## config.mk

```make
export PLATFORM = ihp-sg13g2
export DESIGN_NAME = uart_tx_serializer
export DESIGN_NICKNAME = d
export VERILOG_FILES = /design/src/rtl/uart_pkg.sv /design/src/rtl/uart_baud_tick.sv /design/src/rtl/uart_tx_serializer.sv
export SDC_FILE = /design/constraint.sdc
export NUM_CORES = 1
export LEC_CHECK = 0
export BUFFER_PORTS_ARGS = -buffer_cell sg13g2_buf_4
export CAP_MARGIN = 20
export CORE_MARGIN = 25
export CORE_UTILIZATION = 46
export CTS_CLUSTER_SIZE = 4
export DETAILED_ROUTE_END_ITERATION = 8
export GPL_ROUTABILITY_DRIVEN = 1
export PLACE_DENSITY = 0.68
export SETUP_SLACK_MARGIN = 0.02
export SYNTH_ARGS = -nofsm -noshare
export SYNTH_HDL_FRONTEND = slang
export SYNTH_HIERARCHICAL = 1
export SYNTH_SLANG_ARGS = --single-unit
```

## constraint.sdc

```tcl
create_clock -name clk -period 1.74 [get_ports clk]
set_input_delay 0.348 -clock clk [delete_from_list [all_inputs] [get_ports clk]]
set_output_delay 0.348 -clock clk [all_outputs]
set_load 0.01 [all_outputs]
```

## src/rtl/uart_pkg.sv

```systemverilog
// Shared UART definitions: TX state encoding, data width and parity-type constants.
package uart_pkg;

  localparam int UART_DATA_W = 8;

  // Parity sense; resolved by the parity generator, carried here for reuse.
  localparam logic PARITY_EVEN = 1'b0;
  localparam logic PARITY_ODD  = 1'b1;

  typedef enum logic [2:0] {
    ST_IDLE   = 3'd0,
    ST_START  = 3'd1,
    ST_DATA   = 3'd2,
    ST_PARITY = 3'd3,
    ST_STOP   = 3'd4
  } tx_state_t;

endpackage

```

## src/rtl/uart_baud_tick.sv

```systemverilog
// Bit-period counter: counts 0..CLKS_PER_BIT-1 and flags the terminal count.
// While clear is high the counter sits at 0 and no tick is produced.
module uart_baud_tick #(
  parameter int CLKS_PER_BIT = 16
) (
  input  logic clk,
  input  logic rst,
  input  logic clear,
  output logic bit_tick
);

  localparam int CNT_W = $clog2(CLKS_PER_BIT);
  localparam logic [CNT_W-1:0] TERM = CNT_W'(CLKS_PER_BIT - 1);

  logic [CNT_W-1:0] count;

  // Free-running bit counter, wraps to 0 at terminal count.
  always_ff @(posedge clk or posedge rst) begin
    if (rst) begin
      count <= '0;
    end else if (clear || (count == TERM)) begin
      count <= '0;
    end else begin
      count <= count + CNT_W'(1);
    end
  end

  assign bit_tick = !clear && (count == TERM);

endmodule

```

## src/rtl/uart_tx_serializer.sv

```systemverilog
// UART transmitter: start bit, 8 data bits LSB first, optional parity bit,
// STOP_BITS stop bits. Frame inputs are captured when the frame is accepted.
// Handshake: tx_start is a request sampled only in IDLE; tx_busy is high from
// the accepting edge until the frame ends, and tx_done pulses for one cycle as
// tx_busy falls. A request seen in the tx_done cycle is accepted immediately.
module uart_tx_serializer
  import uart_pkg::*;
#(
  parameter int CLKS_PER_BIT = 16,
  parameter int STOP_BITS    = 1
) (
  input  logic                   clk,
  input  logic                   rst,
  input  logic                   tx_start,
  input  logic [UART_DATA_W-1:0] data_in,
  input  logic                   parity_in,
  input  logic                   parity_en,
  output logic                   tx,
  output logic                   tx_busy,
  output logic                   tx_done,
  output tx_state_t              fsm_state
);

  tx_state_t              state;
  logic [UART_DATA_W-1:0] shadow_data;
  logic                   shadow_par;
  logic                   shadow_par_en;
  logic [2:0]             bit_idx;
  logic                   stop_idx;
  logic                   stop_last;
  logic                   bit_tick;

  // The bit counter only runs while a frame is in flight.
  uart_baud_tick #(
    .CLKS_PER_BIT(CLKS_PER_BIT)
  ) u_baud_tick (
    .clk      (clk),
    .rst      (rst),
    .clear    (state == ST_IDLE),
    .bit_tick (bit_tick)
  );

  assign stop_last = (STOP_BITS == 1) || stop_idx;
  assign fsm_state = state;

  // Frame sequencer; tx is registered and updated at each bit boundary.
  always_ff @(posedge clk or posedge rst) begin
    if (rst) begin
      state         <= ST_IDLE;
      tx            <= 1'b1;
      tx_busy       <= 1'b0;
      tx_done       <= 1'b0;
      shadow_data   <= '0;
      shadow_par    <= 1'b0;
      shadow_par_en <= 1'b0;
      bit_idx       <= '0;
      stop_idx      <= 1'b0;
    end else begin
      tx_done <= 1'b0;
      case (state)
        ST_IDLE: begin
          tx <= 1'b1;
          if (tx_start) begin
            shadow_data   <= data_in;
            shadow_par    <= parity_in;
            shadow_par_en <= parity_en;
            state         <= ST_START;
            tx            <= 1'b0;
            tx_busy       <= 1'b1;
          end
        end
        ST_START: begin
          if (bit_tick) begin
            state   <= ST_DATA;
            bit_idx <= '0;
            tx      <= shadow_data[0];
          end
        end
        ST_DATA: begin
          if (bit_tick) begin
            if (bit_idx == 3'd7) begin
              if (shadow_par_en) begin
                state <= ST_PARITY;
                tx    <= shadow_par;
              end else begin
                state    <= ST_STOP;
                tx       <= 1'b1;
                stop_idx <= 1'b0;
              end
            end else begin
              bit_idx <= bit_idx + 3'd1;
              tx      <= shadow_data[bit_idx + 3'd1];
            end
          end
        end
        ST_PARITY: begin
          if (bit_tick) begin
            state    <= ST_STOP;
            tx       <= 1'b1;
            stop_idx <= 1'b0;
          end
        end
        ST_STOP: begin
          if (bit_tick) begin
            if (stop_last) begin
              state   <= ST_IDLE;
              tx_busy <= 1'b0;
              tx_done <= 1'b1;
            end else begin
              stop_idx <= 1'b1;
            end
          end
        end
        default: begin
          state   <= ST_IDLE;
          tx      <= 1'b1;
          tx_busy <= 1'b0;
        end
      endcase
    end
  end

endmodule

```

After elaboration in Yosys (flattened, before gate mapping)
Cells that the tools add are included.
- word-level logic and storage cells: 64
- input port bits: 13
- output and inout bits: 6
- register bits after elaboration: 23
- $add $sub $neg: 2
- reduce and logical (&&, ||, !) cells: 11
- $lt $le $gt $ge: 1
- bitwise operators: 2
- equality and inequality tests: 13
- muxes and demuxes: 26
- operators with widths (cell ; number):
    3-bit 2-to-1 mux ; 9
    3-bit one-hot mux with 5 select lines ; 1
    2-bit != test, second input constant ; 7
    1-bit 2-to-1 mux ; 11
    4-bit AND reduction ; 2
    3-bit by 2-bit == test with 1-bit output, second input constant ; 2
    3-bit == test, second input constant ; 2
    3-bit one-hot mux with 2 select lines ; 1
    6-bit AND reduction ; 1
    1-bit one-hot mux with 5 select lines ; 1
    4-bit by 1-bit adder with 4-bit output, second input constant ; 1
    4-bit == test, second input constant ; 1
    3-bit by 4-bit < comparator with 1-bit output, second input constant ; 1
    4-bit 2-to-1 mux ; 1
    3-bit by 1-bit adder with 3-bit output, second input constant ; 1
    1-bit binary-select mux with 3-bit select ; 1
    3-bit by 1-bit == test with 1-bit output, second input constant ; 1
    3-bit zero test ; 1
    1-bit one-hot mux with 3 select lines ; 1
    3-bit AND reduction ; 1
    3-bit OR reduction ; 1
    1-bit inverter ; 2
    2-bit AND reduction ; 1
    2-bit nonzero test ; 1
    other kinds (3) ; 3

Logic depth before layout (Yosys ltp)
Gate-level depths: netlist (run 1).
- depth after elaboration: 6
- gate-level depth with buffers: 8
- depth with buffers taken out: 7

Hierarchy
Netlist (run 1), hierarchy kept.
- modules (own cells, without submodules) (module ; times used ; sequential area each (um2) ; area an instance (um2) ; cells each):
    uart_tx_serializer ; 1 ; 930.8 ; 1845.1 ; 96
    uart_baud_tick ; 1 ; 196.0 ; 304.8 ; 16

Worst setup path after synthesis (run 1)
Ideal clock, no wire load.
- path type: register to register
- start: register state[0], in the netlist fsm_state[0]
- end: register tx
- path slack: 0.436 ns
- setup time: 0.127 ns
- required time: 1.613 ns
- clock period less this slack: 1.304 ns
- data arrival time: 1.177 ns
- path buffers: 1
- stages on the path, launching flop included: 9
- path through: dfrbpq_1 buf_16 nor3_2 nor3_1 nand2_2 o21ai_1 a22oi_1 or2_1 a22oi_1
- word-level cells in the longest chain between the ends: 5
- elaborated cells on any way between the ends: 13
- those cells by class: eq/ne (7); mux (1); bitwise (1); reduce/logical (4)
- ends and longest elaborated chain (what ; RTL line ; RTL):
    start, declared ; uart_tx_serializer.sv:24 ; tx_state_t state;
    start signal, assigned ; uart_tx_serializer.sv:49 ; state <= ST_IDLE;
    start signal, assigned ; uart_tx_serializer.sv:67 ; state <= ST_START;
    start signal, assigned ; uart_tx_serializer.sv:74 ; state <= ST_DATA;
    3-bit zero test * ; uart_tx_serializer.sv:39 ; .clear (state == ST_IDLE),
    1-bit zero test * ; uart_baud_tick.sv:28 ; assign bit_tick = !clear && (count == TERM);
    1-bit logical AND * ; uart_baud_tick.sv:28 ;
    net bit_tick ; uart_tx_serializer.sv:31 ; logic bit_tick;
    2-bit != test (no line) ; n/a ;
    4-bit AND reduction (no line) * ; n/a ;
    end signal, assigned ; uart_tx_serializer.sv:76 ; tx <= shadow_data[0];
    end signal, assigned ; uart_tx_serializer.sv:84 ; tx <= shadow_par;
    end signal, assigned ; uart_tx_serializer.sv:92 ; tx <= shadow_data[bit_idx + 3'd1];
    end, declared ; uart_tx_serializer.sv:18 ; output logic tx,
The timed path passes the listed nets; every way through them passes the cells marked *.
A chain may end at the register's enable or synchronous reset.

Worst setup path after layout (run 1)
Same ends and word-level chain as after synthesis.

==> flow_summary.toml, run 1 <==
[status]
status = "finished, final reports clean"

[route]
vias_per_cell = 5.92
drc = 0
drt_iter0_drc = 47
wl_metal4_microns = 40
wirelength_microns = 3240
drtPass1Iterations = 4
vias = 823
drtAntennaViolNets = 0
drt-metal2-wl_microns = 1520
wl_per_cell_microns = 23.3
wl_metal3_microns = 1680

[synth]
syn_avg_cell_area_sq_um = 19.2
ys.flop_type = "dfrbpq_1"
synth_area_sq_um = 2150
synth.distinct_cells = 27
postSynthCellCount = 112
synth_top_cell_by_area = "dfrbpq_1"
synth_area_leaders = "dfrbpq_1 52%, mux2_1 10%, buf_16 4.2%"
yosys_register_bits = 23
yosysWarningCount = 4
synth-seq-area-share_pct = 52.4
synthDominantCellAreaShare_pct = 52.4
synth_nets = 125

[clocking]
clock_path_buffers = 2
cts_hold_buf = 0
cts_max_level = 2
cts_tree = "done"
numCtsBuffers = 5
cts-root-buf = "buf_2"
cts_setup_buffers = 0
clk_pin_slew_worst_paths_ns = 0.07
clkSinkCount = 23
ctsResizeCount = 0
clock_latency_ns = 0.20

[timing]
timing.fmax_mhz = 730
max_slew_margin_pct = 83.6
fin_crit_sh_pct = 78.7
slew_viol_final = 0
tns_ns = 0
finClkSkew_ns = 0.00328
worst_pin_slew_ns = 0.412
hold_violations = 0
drv_fanout = 0
period_needed_ns = 1.37
setup_viol = 0
rsz0062_at_grt = "no"

[finish]
fin_nets = 153
drive_gt1_share_pct = 20.9
area_growth_pct = 10.5
insertedDiodeCount = 0
filler_cell_count = 236
layout.area.seq_sq_um = 1130
multiInputGateArea_sq_um = 829

[worst_setup_path]
critPathRequiredTime_ns = 1.81
cp.depth = 7
max_stage_delay_ns = 0.36
critPathMaxFanout = 7
crit_start = "fsm_state[0]$_DFFE_PP0P_"
crit_type = "flop to flop"
end_kind = "flop"
crit_chain = "nor3_2 -> nor3_1 -> nand2_2 -> o21ai_1 -> a22oi_1 -> or2_1 -> a22oi_1"
crit_buf_inv = 0
path_common_cell = "a22oi_1"
cp_top_family = "simple AND/OR/NAND/NOR gates"
arrival_ns = 1.44
startpoint_type = "flop"
crit_path_end = "tx$_DFFE_PP1P_"
cp_slowest_cell = "nor3_1"
reg2reg_slack_ns = 0.37
reg2reg_depth = 7
reg2reg_from = "fsm_state[0]$_DFFE_PP0P_"
r2r_end = "tx$_DFFE_PP1P_"

[grt]
grt_pass1_wl_microns = 5310
antenna_found_initial = 0
grt_max_degree = 9
grt_pass1_vias = 890
grt_usage_pct = 3.44
grt_overflow = 0

[power_and_ir_drop]
power.leakage_nw = 137
power.total_mw = 0.882
ir_worst_vdd_v = 0.00237
power_density_nw_per_um2 = 371

[placed_design]
routabilityCongestion = 0.495
io_buffers = 18
dp_hpwl_microns = 2600

[floorplanning]
chipHeight_microns = 118
taps = 0
die_area_sq_um = 14000
die_w_microns = 118
row_count = 17
ioPinCount = 19
start_util_pct = 49.4
coreArea_sq_um = 4350

[flow_run]
max_cap_violations = 0

[worst_hold_path]
hp-class = "flop to flop"
registers in the layout, indices dropped and copies added, names as in the netlist:
register and count:
bit_idx 3, fsm_state 3, shadow_data 8, shadow_par 1, shadow_par_en 1, tx 1
tx_busy 1, tx_done 1, u_baud_tick/count 4
power breakdown:
part	internal [mW]	switching, mW	total (mW)
Combinational	0.0137	0.00971	0.0234
Clock	0.0592	0.106	0.165
Sequential	0.693	0	0.693
Total	0.766	0.115	0.882
how the worst min path moves through the flow:
stage | endpoint | cells past startpoint | slack, ns | start
floorplan | u_baud_tick/count[0]$_DFF_PP0_ | 1 | 0.27 | u_baud_tick/count[0]$_DFF_PP0_
global placement | u_baud_tick/count[0]$_DFF_PP0_ | 1 | 0.28 | u_baud_tick/count[0]$_DFF_PP0_
global route | shadow_data[0]$_DFFE_PP0P_ | 2 | 0.30 | data_in[0]
finish | u_baud_tick/count[0]$_DFF_PP0_ | 1 | 0.30 | u_baud_tick/count[0]$_DFF_PP0_
detailed placement | u_baud_tick/count[0]$_DFF_PP0_ | 1 | 0.29 | u_baud_tick/count[0]$_DFF_PP0_
CTS | u_baud_tick/count[0]$_DFF_PP0_ | 1 | 0.31 | u_baud_tick/count[0]$_DFF_PP0_
cell usage after synthesis (3+ instances only):
| cell | instances |
|---|---|
| nand2b_1 | 4 |
| nand3_1 | 7 |
| nand2_1 | 5 |
| dfrbpq_1 | 23 |
| mux2_1 | 12 |
| nor2b_1 | 3 |
| inv_1 | 9 |
| o21ai_1 | 9 |
| a21oi_1 | 5 |
| a22oi_1 | 3 |
| nor2_1 | 9 |
layout by cell type (no fill, tap or decap):
cell	n
a21oi_1	5
or2_1	1
dfrbpq_1	23
inv_2	1
a21oi_2	1
xor2_1	1
nand2_1	5
nand4_1	1
a22oi_1	3
nor3_1	2
mux2_1	12
nor2_2	1
buf_1	7
nor4_1	1
nor2_1	9
a221oi_1	2
nand2b_1	4
xnor2_1	2
nand3b_1	2
nor3_2	1
nand3_1	7
buf_2	5
buf_4	18
o21ai_1	9
nand2_2	2
nor2b_1	3
and3_1	1
inv_1	10
per-stage QoR:
| stage | area [sq um] | hold slack, ns | cells | worst slack, ns | utilization, % |
|---|---|---|---|---|---|
| global placement | 2320 | 0.280 | 133 | 0.447 | 53.4 |
| global route | 2380 | 0.302 | 139 | 0.272 | 54.6 |
| floorplan | 2150 | 0.270 | 112 | 0.436 | - |
| detailed placement | 2320 | 0.288 | 133 | 0.407 | 53.4 |
| finish | 2380 | 0.302 | 139 | 0.370 | 54.6 |
| CTS | 2380 | 0.308 | 139 | 0.390 | 54.6 |
layer usage:
metal	track usage [%]	share of wire, %	vias up
Metal5	0	0	-
Metal4	0.167	1.2	0
Metal3	6.17	52	6
Metal2	7.58	47	359
Metal1	-	-	458
kinds of logic (layout without fill, tap and decap cells):
family	count (synthesis)	after routing	share of synthesized area, %
simple gates	40	40	17.0
flops	23	23	52.4
compound gates	20	20	9.45
buf+inv	14	41	9.03
mux	12	12	10.1
xor+xnor	3	3	2.03
layout make-up:
type	count	area share [%]
sequential	23	47.4
multi-input combinational	75	34.9
timing repair buffer	25	13.1
inverter	10	2.37
clock buffer	5	1.91
clock inverter	1	0.229
Power figures use the tool's default switching activity.
==> run 2: changes to the inputs <==
Settings changed: ABC_AREA set to 1.
Clock period 1.74 ns to 1.3 ns, I/O delays scaled along.
==> run 2 against run 1 <==
- synthesized cell count is 26% higher
- count of clock-buffer cells in the layout stayed put
- first-iteration DRC count is 19% lower
- utilization is 3.7 points higher
- die area is 0.24% lower
- clock power is 38% higher
- area after synthesis is 0.42% lower
- global-route usage is 0.54 points higher
- hold slack worse by 0.077 ns
- non-clock buffer count is 5 higher
- critical path depth is 3 higher
- final cell count is 27% higher
- largest cell class unchanged
- largest power group unchanged
==> flow_summary.toml, run 2 <==
[status]
status = "finished, final reports clean"

[timing]
tns_ns = 0
finClkSkew_ns = 0.00633
worst_pin_slew_ns = 0.271
setup_viol = 0
period_needed_ns = 1.12
fin_crit_sh_pct = 86.1
whs_ns = 0.225
timing.fmax_mhz = 894
drv_fanout = 0
slew_viol_final = 0
setup_slack_ns = 0.181
hold_violations = 0
max_slew_margin_pct = 89.2
rsz0062_at_grt = "no"

[synth]
synth_nets = 154
yosysMostFrequentCell = "dfrbpq_1"
ys.flop_type = "dfrbpq_1"
yosys_register_bits = 23
postSynthCellCount = 141
synth.distinct_cells = 21
syn_avg_cell_area_sq_um = 15.2
synth-seq-area-share_pct = 52.6
synthDominantCellAreaShare_pct = 52.6
synth_area_sq_um = 2140
synthTopCellsByCount = "23 x dfrbpq_1, 21 x inv_1, 21 x nor2_1"
synth_top_cell_by_area = "dfrbpq_1"
synth_area_leaders = "dfrbpq_1 53%, nor2_1 7.1%, nand2_1 6.1%"
yosysWarningCount = 4

[finish]
final_cell_mix = "22 x inv_1, 22 x dfrbpq_1, 20 x nor2_1"
drive_gt1_share_pct = 22.2
area_growth_pct = 18.4
fin_nets = 190
largest_reg_flops = 8
stdcell_count = 176
insertedDiodeCount = 0
top_regs = "shadow_data (8), u_baud_tick/count (4)"
top_register = "shadow_data"

[floorplanning]
start_util_pct = 49.2
ioPinCount = 19
die_w_microns = 118
die_area_sq_um = 14000
chipHeight_microns = 118
coreArea_sq_um = 4350
row_count = 17
taps = 0

[grt]
grt_overflow = 0
top_usage_layer = "Metal2"
grt_usage_pct = 3.98
grt_pass1_wl_microns = 6000
globalRoutemetal2Util_pct = 10.1
grtUsagemetal4_pct = 0
metal3_usage_pct = 6.27
grt_pass1_vias = 944
antenna_found_initial = 0
grt_max_degree = 9

[worst_setup_path]
r2r_end = "fsm_state[1]$_DFFE_PP0P_"
end_kind = "flop"
critPathRequiredTime_ns = 1.37
critPathMaxFanout = 7
reg2reg_depth = 10
startpoint_type = "flop"
reg2reg_from = "fsm_state[2]$_DFFE_PP0P_"
crit_type = "flop to flop"
arrival_ns = 1.19
reg2reg_slack_ns = 0.18

[placed_design]
io_buffers = 18
dp_cells = 165
dp_slack_ns = 0.112
routabilityCongestion = 0.481
dp_hpwl_microns = 2970

[route]
wl_per_cell_microns = 21.0
vias_per_cell = 5.59
drtPass1Iterations = 4
drtAntennaViolNets = 0
wirelength_microns = 3690
drc = 0
drt_iter0_drc = 38
vias = 984

[power_and_ir_drop]
power_density_nw_per_um2 = 984
ir_worst_vdd_v = 0.00660
power.leakage_nw = 126

[worst_hold_path]
holdPathEnd = "shadow_par_en$_DFFE_PP0P_"
holdCritStartpoint = "parity_en"
min_path_cells = 3
hp-class = "primary input to flop"

[clocking]
clock_latency_ns = 0.20
cts-root-buf = "buf_2"
cts_max_level = 2
cts_tree = "done"
clock_path_buffers = 2
numCtsBuffers = 5
clkSinkCount = 23
clk_pin_slew_worst_paths_ns = 0.07

[flow_run]
max_cap_violations = 0
[run 2: changes by cell type in the layout (fill, tap and decap cells not counted), moves of 3 or more]
cell / delta
nand2_1: +13
nand2_2: +4
o21ai_1: +3
nor2_1: +11
inv_1: +12
mux2_1: -7
a21oi_1: +3
buf_1: +5
[run 2: routing by layer]
layer	vias to the layer above	wire length [microns]
Metal1	537	-
Metal2	417	1940
Metal3	30	1640
Metal4	0	120
Metal5	-	0
[run 2: final cells by class]
type	count	area [sq um]
inverter	23	136
sequential	23	1130
fill	239	1810
clock inverter	1	5.44
timing repair buffer	30	348
multi-input combinational	94	871
clock buffer	5	45.4
[run 2: worst max path at each step]
stage	from	end	slack, ns	cells past startpoint
after floorplan	fsm_state[1]$_DFFE_PP0P_	fsm_state[1]$_DFFE_PP0P_	0.18	10
after global placement	fsm_state[1]$_DFFE_PP0P_	fsm_state[0]$_DFFE_PP0P_	0.21	10
after detailed placement	fsm_state[1]$_DFFE_PP0P_	fsm_state[1]$_DFFE_PP0P_	0.11	10
after CTS	fsm_state[1]$_DFFE_PP0P_	fsm_state[1]$_DFFE_PP0P_	0.08	10
after global routing	fsm_state[2]$_DFFE_PP0P_	fsm_state[1]$_DFFE_PP0P_	0.01	10
final	fsm_state[2]$_DFFE_PP0P_	fsm_state[1]$_DFFE_PP0P_	0.18	10
[run 2: stage by stage]
| step | utilization, % | power (mW) | instance area, sq um |
|---|---|---|---|
| final | 58.3 | 2.49 | 2530 |
| after global routing | 58.3 | 2.67 | 2530 |
| after CTS | 57.2 | 2.46 | 2490 |
| after detailed placement | 56.1 | 2.24 | 2440 |
| after global placement | 56.1 | 2.21 | 2440 |
| after floorplan | - | 1.98 | 2140 |
[run 2: cells by family (layout without fill, tap and decap cells)]
| group | after synthesis | count (layout) | synth area share (%) |
|---|---|---|---|
| flip-flops | 23 | 23 | 52.6 |
| AO/OA/AOI/OAI | 23 | 23 | 10.2 |
| multiplexers | 5 | 5 | 4.24 |
| buffers and inverters | 24 | 59 | 6.86 |
| AND/OR/NAND/NOR | 66 | 66 | 26.1 |
[run 2: report_power, final]
group          total (mW)  switching [mW]  internal, mW
combinational       0.856           0.464         0.392
sequential           1.41          0.0879          1.32
clock               0.228           0.148        0.0794
[run 2: worst max-delay path, cell delays in order, from the launching register on]
cell and delay [ns]:
dfrbpq_1 0.20, nor2_2 0.09, nand2_2 0.10, inv_4 0.06, nor2_2 0.05, inv_1 0.07, nand3_1 0.12, o21ai_1 0.07
nand2b_2 0.13, nand2_1 0.06, o21ai_1 0.05
[run 2: timing repair]
action                     in CTS  in global routing
setup endpoints to repair       0                  4
setup buffers                   0                  5
hold buffers                    0                  0
resized for setup               0                  3
==> run 3: changes to the inputs <==
Settings changed: CELL_PAD_IN_SITES_DETAIL_PLACEMENT set to 0, CELL_PAD_IN_SITES_GLOBAL_PLACEMENT set to 2, CORE_UTILIZATION 46 to 36, PLACE_DENSITY 0.68 to unset, PLACE_DENSITY_LB_ADDON set to 0.1.
==> run 3 against run 2 <==
- routed wire length down 1.5%
- critical endpoint is now fsm_state[0]$_DFFE_PP0P_
- clock power up 30%
- combinational power is 5.1% lower
- clock skew is 0.0011 ns lower
- maximum frequency decreased by 0.19%
- setup slack got worse by 0.0021 ns
- via count is 5.4% lower
- final cell count fell by 1.7%
- non-clock buffer count decreased by 3
==> flow_summary.toml, run 3 (synthesized netlist as in run 2, its figures left out) <==
[floorplanning]
coreArea_sq_um = 5770
ioPinCount = 19
start_util_pct = 37.1
chipHeight_microns = 127
die_w_microns = 127
taps = 0
die_area_sq_um = 16200
row_count = 20

[grt]
grt_pass1_wl_microns = 6080
grt_pass1_vias = 971
grt_max_degree = 9
grt_usage_pct = 3.52
antenna_found_initial = 0
grt_overflow = 0

[timing]
tns_ns = 0
max_slew_margin_pct = 89.9
rsz0062_at_grt = "no"
worst_pin_slew_ns = 0.252
fin_crit_sh_pct = 86.2
period_needed_ns = 1.12
finClkSkew_ns = 0.00525
drv_fanout = 0
timing.fmax_mhz = 892
hold_violations = 0
slew_viol_final = 0
setup_viol = 0

[finish]
fin_nets = 187
top_regs = "shadow_data (8), u_baud_tick/count (4)"
utilization_pct = 44.0
insertedDiodeCount = 0
filler_cell_count = 365
largest_reg_flops = 8
final_cell_mix = "23 x dfrbpq_1, 23 x buf_4, 22 x inv_1"
area_growth_pct = 18.5
top_register = "shadow_data"
drive_gt1_share_pct = 22.5

[worst_setup_path]
end_kind = "flop"
startpoint_type = "flop"
r2r_end = "fsm_state[0]$_DFFE_PP0P_"
crit_buf_inv = 2
reg2reg_depth = 10
critPathRequiredTime_ns = 1.37
cp_slowest_cell = "dfrbpq_1"
reg2reg_slack_ns = 0.18
reg2reg_from = "fsm_state[2]$_DFFE_PP0P_"
max_stage_delay_ns = 0.21
arrival_ns = 1.19
crit_path_end = "fsm_state[0]$_DFFE_PP0P_"
critPathMaxFanout = 5
cp_top_family = "simple AND/OR/NAND/NOR gates"
cp.depth = 10
crit_chain = "nor2_2 -> nand2_2 -> inv_2 -> nor2_2 -> inv_1 -> nand3_1 -> o21ai_1 -> nand2b_2 -> nand2_1 -> o21ai_1"
crit_type = "flop to flop"
crit_start = "fsm_state[2]$_DFFE_PP0P_"

[power_and_ir_drop]
ir_worst_vdd_v = 0.00516
p_comb_share_pct = 32.1
power_density_nw_per_um2 = 999
intPower_mw = 1.85
p_switching_mw = 0.685
seq_power_share_pct = 56.2
power.leakage_nw = 213
clkPwrFrac_pct = 11.7
p_sw_share_pct = 27.1

[route]
wirelength_microns = 3640
drc = 0
drt_iter0_drc = 53
wl_per_cell_microns = 21.0
drtAntennaViolNets = 0
vias_per_cell = 5.38
vias = 931
drtPass1Iterations = 4

[clocking]
clk_pin_slew_worst_paths_ns = 0.05
clock_path_buffers = 2
cts_max_level = 2
cts_setup_buffers = 0
cts_hold_buf = 0
cts_tree = "done"
cts-root-buf = "buf_4"
numCtsBuffers = 5
ctsResizeCount = 0
clock_latency_ns = 0.19
clkSinkCount = 23

[status]
status = "finished, final reports clean"

[flow_run]
max_cap_violations = 0

[worst_hold_path]
holdCritStartpoint = "data_in[6]"
hp-class = "primary input to flop"

[placed_design]
dp_hpwl_microns = 3090
routabilityCongestion = 0.469
io_buffers = 18
==> run 3: cell count changes in the layout (fill, tap and decap cells not counted), sizes merged <==
cell | previous run | this run
buf | 35 | 32
==> run 3: worst min path at each step <==
stage / cells past startpoint / slack [ns] / end
after floorplan: 2 / 0.27 / shadow_data[1]$_DFFE_PP0P_
after global placement: 2 / 0.29 / tx$_DFFE_PP1P_
after detailed placement: 2 / 0.29 / tx$_DFFE_PP1P_
after CTS: 3 / 0.24 / shadow_data[1]$_DFFE_PP0P_
after global routing: 3 / 0.23 / shadow_data[7]$_DFFE_PP0P_
final: 3 / 0.24 / shadow_data[6]$_DFFE_PP0P_
==> run 3: cell type report <==
class | count | area, sq um | area share, %
Inverter | 23 | 132 | 5.22
Clock inverter | 1 | 5.44 | 0.215
Clock buffer | 5 | 72.6 | 2.86
Multi-Input combinational cell | 94 | 871 | 34.3
Sequential cell | 23 | 1130 | 44.4
Timing Repair Buffer | 27 | 328 | 12.9
==> run 3: worst register-to-register path, stage delays in order, from the launching register on <==
cell and delay [ns]:
dfrbpq_1 0.21, nor2_2 0.10, nand2_2 0.08, inv_2 0.05, nor2_2 0.05, inv_1 0.07
nand3_1 0.12, o21ai_1 0.08, nand2b_2 0.14, nand2_1 0.06, o21ai_1 0.04
==> run 3: per-stage QoR <==
step,hold slack (ns),cell area [sq um],worst slack [ns],power [mW],std cells
6_report,0.239,2540,0.179,2.53,173
4_1_cts,0.236,2530,0.129,2.56,173
3_3_place_gp,0.285,2450,0.195,2.26,167
3_5_place_dp,0.286,2450,0.147,2.26,167
5_1_grt,0.229,2540,0.0244,2.71,173
2_1_floorplan,0.269,2140,0.184,1.98,141
==> run 3: power groups by stage <==
| stage | clock (mW) | combinational, mW | sequential, mW |
|---|---|---|---|
| after detailed placement | 0 | 0.825 | 1.44 |
| after global placement | 0 | 0.827 | 1.43 |
| after global routing | 0.334 | 0.932 | 1.45 |
| after CTS | 0.309 | 0.828 | 1.43 |
| final | 0.297 | 0.812 | 1.42 |
| after floorplan | 0 | 0.536 | 1.44 |
==> run 3: routing by layer <==
metal,routed length (microns),up-vias,part of all wire (%),GRT usage [%]
Metal1,-,529,-,-
Metal2,2000,392,55,9.21
Metal3,1610,10,44,5.33
Metal4,38,0,1.0,0
Metal5,0,-,0,0
